===== config.mk =====
export PLATFORM = asap7
export DESIGN_NAME = mem_op_collector
export DESIGN_NICKNAME = d
export VERILOG_FILES = /design/src/rtl/mem_op_collector.sv
export SDC_FILE = /design/constraint.sdc
export NUM_CORES = 1
export LEC_CHECK = 0
export BUFFER_PORTS_ARGS = -buffer_cell BUFx4_ASAP7_75t_R
export CORE_MARGIN = 3
export CORE_UTILIZATION = 43
export CORNER = BC
export DETAILED_ROUTE_END_ITERATION = 10
export GPL_TIMING_DRIVEN = 0
export MAX_ROUTING_LAYER = M5
export PLACE_DENSITY = 0.66
export RECOVER_POWER = 100
export SYNTH_ARGS = -nofsm -noshare
export SYNTH_HDL_FRONTEND = slang
export SYNTH_SLANG_ARGS = --single-unit

===== constraint.sdc =====
# times in ps, capacitances in fF
create_clock -name clock -period 290 [get_ports clock]
set_clock_uncertainty 5 [all_clocks]
set_input_delay 72.5 -clock clock [delete_from_list [all_inputs] [get_ports clock]]
set_output_delay 72.5 -clock clock [all_outputs]
set_load 1 [all_outputs]

===== src/rtl/mem_op_collector.sv =====
`default_nettype none
// ============================================================================
// Module   : mem_op_collector
// Purpose  : Merges core requests and resend-queue entries into the memOp
//            queue, packs the 8 flush data words into two 128-bit write-data
//            beats, and diverts non-Address resend entries to the ring
//            message output.
// Revision : 1.0 - initial release
// ============================================================================
module mem_op_collector #(
  parameter logic [3:0] ADDRESS_TYPE = 4'd1,
  parameter bit         RESEND_FIRST = 1'b1
) (
  input  logic         clock,
  input  logic         reset,
  input  logic         reqEmpty,
  output logic         rdReq,
  input  logic [3:0]   reqSrc,
  input  logic [31:0]  reqData,
  input  logic         resendEmpty,
  output logic         rdResend,
  input  logic [39:0]  resendIn,
  input  logic         memOpQfull,
  output logic         wrMemOp,
  output logic [35:0]  memOpOut,
  input  logic         writeDataQfull,
  output logic         wrWriteData,
  output logic [127:0] writeDataOut,
  input  logic         msgFull,
  output logic         wrMsg,
  output logic [39:0]  msgOut
);

  typedef enum logic [0:0] {
    ST_IDLE    = 1'b0,
    ST_COLLECT = 1'b1
  } state_t;

  state_t       r_state;
  logic [2:0]   r_count;
  logic [3:0]   r_flushSrc;
  logic [95:0]  r_beat;         // lanes 0..2; lane 3 goes straight to the output
  logic         r_favourResend;

  logic w_idle;
  logic w_collect;
  logic w_resendIsAddr;
  logic w_resendCand;
  logic w_reqCand;
  logic w_grantResend;
  logic w_grantReq;
  logic w_laneLast;
  logic w_takeWord;

  // Candidate qualification and arbitration; pops are suppressed while in
  // reset so no upstream entry is consumed without being forwarded.
  assign w_idle         = (r_state == ST_IDLE);
  assign w_collect      = (r_state == ST_COLLECT);
  assign w_resendIsAddr = (resendIn[35:32] == ADDRESS_TYPE);
  assign w_resendCand   = !resendEmpty && (w_resendIsAddr ? !memOpQfull : !msgFull);
  assign w_reqCand      = !reqEmpty && !memOpQfull;
  assign w_grantResend  = reset && w_idle && w_resendCand && (!w_reqCand || r_favourResend);
  assign w_grantReq     = reset && w_idle && w_reqCand && !w_grantResend;
  assign w_laneLast     = (r_count[1:0] == 2'd3);
  // A word from a foreign source is never popped: the block stalls on it.
  assign w_takeWord     = reset && w_collect && !reqEmpty && (reqSrc == r_flushSrc)
                          && (!w_laneLast || !writeDataQfull);

  assign rdReq    = w_grantReq || w_takeWord;
  assign rdResend = w_grantResend;

  // Main FSM: registered push strobes/data, flush word collection, pointer.
  always_ff @(posedge clock) begin
    if (!reset) begin
      r_state        <= ST_IDLE;
      r_count        <= 3'd0;
      r_flushSrc     <= 4'd0;
      r_beat         <= 96'd0;
      r_favourResend <= RESEND_FIRST;
      wrMemOp        <= 1'b0;
      memOpOut       <= 36'd0;
      wrWriteData    <= 1'b0;
      writeDataOut   <= 128'd0;
      wrMsg          <= 1'b0;
      msgOut         <= 40'd0;
    end else begin
      wrMemOp     <= 1'b0;
      wrWriteData <= 1'b0;
      wrMsg       <= 1'b0;

      if (w_grantResend) begin
        r_favourResend <= ~r_favourResend;
        if (w_resendIsAddr) begin
          wrMemOp  <= 1'b1;
          memOpOut <= {resendIn[39:36], resendIn[31:0]};
        end else begin
          wrMsg  <= 1'b1;
          msgOut <= resendIn;
        end
      end

      if (w_grantReq) begin
        r_favourResend <= ~r_favourResend;
        wrMemOp        <= 1'b1;
        memOpOut       <= {reqSrc, reqData};
        if (!reqData[28]) begin
          r_state    <= ST_COLLECT;
          r_count    <= 3'd0;
          r_flushSrc <= reqSrc;
        end
      end

      if (w_takeWord) begin
        r_count <= r_count + 3'd1;
        case (r_count[1:0])
          2'd0: r_beat[31:0]  <= reqData;
          2'd1: r_beat[63:32] <= reqData;
          2'd2: r_beat[95:64] <= reqData;
          default: begin
            wrWriteData  <= 1'b1;
            writeDataOut <= {reqData, r_beat};
          end
        endcase
        if (r_count == 3'd7) begin
          r_state        <= ST_IDLE;
          r_favourResend <= 1'b1;
        end
      end
    end
  end

endmodule
`default_nettype wire

==> results of run 1 <==
[placed cells by master (no fill, tap or decap), types with 3 or more instances in the layout]
master / n
INVx3: 3
BUFx3: 14
BUFx2: 106
OR2x2: 5
AOI21x1: 39
NAND2x1: 206
XOR2x2: 3
OR5x1: 3
DFFHQNx1: 311
BUFx4: 294
BUFx12: 4
BUFx8: 34
BUFx12f: 11
OA211x2: 269
BUFx6f: 5
AND3x1: 4
INVx1: 313
AND4x1: 3
BUFx4f: 18
OR3x1: 36
OA21x2: 68
AO21x1: 73
[power breakdown]
part	internal, mW	switching [mW]	leakage (nW)
logic	0.141	0.131	110
registers	1.66	0.0177	51.4
clock network	0.781	0.601	7.83
[registers in the layout, indices dropped and copies added (netlist names)]
name and cells:
r_count 3, wrWriteData 1, r_state 1, r_flushSrc 4, r_beat 96, writeDataOut 128
msgOut 40, wrMsg 1, wrMemOp 1, memOpOut 36, r_favourResend 1
[per-layer routing]
metal	global-route usage, %	part of all wire (%)
M7	-	0
M6	-	0
M5	2.79	4.9
M4	4.02	12
M3	17.2	44
M2	20.5	39
[timing repair]
item | CTS | global route
pin swaps | 7 | 4
endpoints found under the setup margin | 2 | 2
setup buffers | 11 | 3
resized for setup | 10 | 2
[worst paths after layout]
kind / startpoint / slack, ps / to / cells past startpoint
setup / recovery: r_state$_SDFF_PN0_ / -8 / rdReq / 5
setup reg to reg: r_state$_SDFF_PN0_ / 35 / writeDataOut[83]$_SDFFE_PN0P_ / 9
hold / removal: reset / 17 / r_count[1]$_SDFFE_PN0P_ / 3
hold reg to reg: msgOut[32]$_SDFFE_PN0P_ / 34 / msgOut[32]$_SDFFE_PN0P_ / 1
[logic make-up (layout without fill, tap and decap cells)]
logic type / Yosys count / count (layout) / synth area share, %
flops: 312 / 312 / 47.5
xor+xnor: 3 / 3 / 0.251
buf+inv: 433 / 803 / 13.1
simple gates: 272 / 272 / 12.7
compound gates: 457 / 457 / 26.4
[stage by stage]
step                      cell area (sq um)  hold slack [ps]
final                                   237             16.9
after global routing                    237             11.4
after floorplan                         192             32.6
after global placement                  226             33.9
after CTS                               236             12.7
after detailed placement                226             34.2
[layout make-up]
class	count	share of cell area [%]
buffer	117	4.79
clock buffer	64	3.88
clock inverter	3	0.197
inverter	314	5.81
multi-input combinational	732	31.9
sequential	312	38.4
tap	154	1.90
timing repair buffer	305	13.1
[critical path, cell delays in order, from the launching register on]
cell	delay [ps]
DFFHQNx2	48
BUFx6f	17
OR3x1	22
OR4x2	35
NAND2x1	11
BUFx4f	13
==> flow_metrics.py, run 1 <==
metrics = {
    "synth": {
        "synthDominantCellAreaShare_pct": 47.5,
        "synth.distinct_cells": 34,
        "async_flop_share_pct": 0,
        "ys_seq_area_share_pct": 47.5,
        "ys_top_cells_by_area": "DFFHQNx1 47%, OA211x2 16%, NAND2x1 9.5%",
        "synth_top_cell_by_area": "DFFHQNx1",
        "syn_area_sq_um": 192,
        "syn_nets": 1560,
        "synth_seq_cells": 312,
        "synthCells": 1477,
        "post_synth.cell_area_avg_sq_um": 0.130,
        "synth_ff_type": "DFFHQNx1",
        "synth_warnings": 1,
        "synth_common_cells": "313 x INVx1, 312 x DFFHQNx1, 269 x OA211x2, 207 x NAND2x1, 93 x BUFx2",
        "synth_most_common_cell": "INVx1",
    },
    "drt": {
        "routed_wl_mm": 5.79,
        "wl_m4_microns": 666,
        "vias": 14500,
        "viasPerCell": 7.26,
        "drc": 0,
        "drt-wirelength-per-cell_microns": 2.89,
        "m2_length_mm": 2.28,
        "postRouteAntennaNets": 0,
        "detail_route.iter0.violations": 370,
        "dr.pass1.iters": 4,
        "wl_m3_mm": 2.56,
    },
    "floorplanning": {
        "die-width_microns": 27.1,
        "dieHeight_microns": 27.1,
        "fp-row-count": 77,
        "dieArea_sq_um": 735,
        "initial_core_util_pct": 43.8,
        "coreArea_sq_um": 438,
        "io_pins": 292,
    },
    "sta": {
        "clock.fmax_mhz": 3360,
        "finalHoldViolations": 0,
        "drv_slew": 0,
        "fin_crit_sh_pct": 103,
        "setup-tns-final_ps": -7.71,
        "relSlewSlack_pct": 83.0,
        "rsz0062_at_grt": "yes",
        "finalSetupViolCount": 1,
        "max_slew.worst_pin.slew_ps": 54.5,
        "setup_ws_ps": -7.71,
        "min_period_ps": 298,
    },
    "setup_path": {
        "startpoint_type": "flop",
        "worstSetupPathType": "flop to output port",
        "crit_fanout": 2,
        "end_kind": "output port",
        "cp.arrival_ps": 220,
        "cp.required_ps": 213,
    },
    "grt": {
        "first_global_vias": 13100,
        "grt_usage_pct": 11.8,
        "grt.overflow.total": 0,
        "grt_max_degree": 12,
        "grt_pass1_wl_mm": 8.22,
    },
    "clock_tree": {
        "cts_buffers": 38,
        "insertion_delay_ps": 73,
        "postCtsHoldBufs": 0,
        "clk_pin_slew_ps": 12,
        "cts_sinks": 312,
        "cts-root-buf": "BUFx4",
        "clk_path_buf_depth": 3,
        "htreeDepth": 2,
        "cts_tree": "done",
    },
    "cells_and_area": {
        "final_nets": 1903,
        "nFillCells": 2350,
        "area_delta_synth_final_pct": 23.6,
        "fin_util_pct": 54.1,
        "regArea_sq_um": 91.0,
        "multi_input_area_sq_um": 75.5,
        "num_antenna_cells": 0,
        "final_cell_count_no_fill": 2001,
        "drive_above_1_share_pct": 45.7,
    },
    "placement": {
        "io_buffers": 291,
        "place_congestion": 0.615,
        "hpwlAfterDp_mm": 4.47,
        "dp_cells": 1922,
        "dp_slack_ps": -31.8,
    },
    "min_path": {
        "hp-class": "primary input to flop",
    },
    "power_and_ir_drop": {
        "leakage_nw": 169,
        "irDropWorstVdd_mv": 5.98,
        "total_power_mw": 3.33,
        "powerDensity_nw_per_um2": 14100,
    },
    "outcome": {
        "outcome": "finished with violations",
        "violations": "setup timing",
    },
    "run": {
        "maxCapViolCount": 0,
    },
}
Power figures use the tool's default switching activity.
==> run 2: changes to the inputs <==
clock period = 310 ps   (was 290 ps; I/O delays follow)
==> flow_metrics.py, run 2 (same netlist as run 1, synthesis figures left out) <==
metrics = {
    "outcome": {
        "outcome": "finished, final reports clean",
    },
    "drt": {
        "detail_route.iter0.violations": 367,
        "vias": 14500,
        "postRouteAntennaNets": 0,
        "routed_wl_mm": 5.78,
        "drt-wirelength-per-cell_microns": 2.89,
        "dr.pass1.iters": 5,
        "drc": 0,
        "viasPerCell": 7.23,
    },
    "min_path": {
        "hp-class": "primary input to flop",
    },
    "clock_tree": {
        "clk_path_buf_depth": 3,
        "clk_pin_slew_ps": 12,
        "cts_tree": "done",
        "insertion_delay_ps": 73,
        "htreeDepth": 2,
        "cts-root-buf": "BUFx4",
        "cts_sinks": 312,
        "cts_buffers": 38,
    },
    "sta": {
        "finalSetupViolCount": 0,
        "finalHoldViolations": 0,
        "clock.fmax_mhz": 3280,
        "drv_slew": 0,
        "fin_crit_sh_pct": 98.5,
        "setup-tns-final_ps": 0,
        "min_period_ps": 305,
        "max_slew.worst_pin.slew_ps": 53.6,
        "hold_ws_ps": 21.2,
        "relSlewSlack_pct": 83.2,
        "rsz0062_at_grt": "yes",
    },
    "cells_and_area": {
        "final_nets": 1901,
        "largest_reg_flops": 128,
        "final_cell_count_no_fill": 1999,
        "final_common_cell": "INVx1",
        "largest-register": "writeDataOut",
        "area_delta_synth_final_pct": 23.5,
        "layout_common_cells": "313 x INVx1, 311 x DFFHQNx1, 295 x BUFx4",
        "drive_above_1_share_pct": 45.7,
        "top_regs": "writeDataOut: 128 flops, r_beat: 96 flops, msgOut: 40 flops",
        "num_antenna_cells": 0,
    },
    "setup_path": {
        "startpoint_type": "flop",
        "cp.arrival_ps": 223,
        "reg2reg_slack_ps": 54,
        "cp.required_ps": 228,
        "crit_fanout": 3,
        "max_stage_delay_ps": 48,
        "cpMaxStageDelayCell": "DFFHQNx2",
        "worstSetupPathType": "flop to output port",
        "end_kind": "output port",
        "crit_chain": "BUFx6f, OR3x1, OR4x2, NAND2x1, BUFx4f",
    },
    "placement": {
        "io_buffers": 291,
        "hpwlAfterDp_mm": 4.47,
        "place_congestion": 0.615,
        "dp_cells": 1922,
    },
    "grt": {
        "grt_max_degree": 12,
        "grt_usage_pct": 11.8,
        "grt.overflow.total": 0,
        "grt_pass1_wl_mm": 8.20,
        "first_global_vias": 13100,
    },
    "floorplanning": {
        "dieArea_sq_um": 735,
        "dieHeight_microns": 27.1,
        "fp-row-count": 77,
        "initial_core_util_pct": 43.8,
        "io_pins": 292,
        "die-width_microns": 27.1,
        "coreArea_sq_um": 438,
    },
    "power_and_ir_drop": {
        "leakage_nw": 169,
        "total_power_mw": 3.12,
        "powerDensity_nw_per_um2": 13200,
        "irDropWorstVdd_mv": 5.61,
    },
    "run": {
        "maxCapViolCount": 0,
    },
}
==> run 2: power breakdown <==
group | internal [mW] | switching, mW
registers | 1.55 | 0.0166
logic | 0.131 | 0.123
clock network | 0.731 | 0.563
==> run 2: repair_timing <==
item / 4_1_cts / 5_1_grt
hold buffers: 0 / 0
setup endpoints to repair: 2 / 2
pin swaps: 3 / 9
gates resized for setup: 8 / 3
setup buffers: 6 / 7
==> run 2: path summary, 6_finish.rpt <==
check | startpoint | end | depth (start not counted)
setup / recovery | r_state$_SDFF_PN0_ | rdReq | 5
hold / removal | reset | r_count[1]$_SDFFE_PN0P_ | 3
setup reg to reg | r_state$_SDFF_PN0_ | writeDataOut[83]$_SDFFE_PN0P_ | 9
hold reg to reg | msgOut[32]$_SDFFE_PN0P_ | msgOut[32]$_SDFFE_PN0P_ | 1
==> run 2: area by class of cell <==
class                   instances  area [sq um]
repair buffers                304          30.9
multi-input cells             732          75.6
plain buffers                 116          11.2
fillers                      2355           201
clock buffers                  64          9.19
inverters                     314          13.8
clock inverters                 3         0.467
flip-flops and latches        312          91.0
well taps                     154          4.49
==> run 2: routing by layer <==
layer  GRT usage, %  share of wire (%)  wire length (microns)  up-vias
M4             4.03                 11                    665      220
M6                -                  0                      0        0
M3             17.2                 44                   2560      888
M1                -                  -                      -     5503
M7                -                  0                      0        -
M2             20.4                 39                   2280     7840
M5             2.79                4.9                    282        0
==> run 2: critical path, delay by kind of cell (launching register included) <==
kind,cells,cell delay [ps]
AND/OR/NAND/NOR,3,70
flip-flops,1,48
buffers and inverters,2,31
==> run 2: through the flow <==
| step | instance area, sq um | util (%) | setup slack, ps |
|---|---|---|---|
| 6_report | 237 | 54.0 | 4.70 |
| 5_1_grt | 237 | 54.0 | -4.79 |
| 4_1_cts | 236 | 53.9 | -0.308 |
| 3_5_place_dp | 226 | 51.6 | -21.8 |
| 3_3_place_gp | 226 | 51.6 | -20.9 |
| 2_1_floorplan | 192 | - | 33.2 |
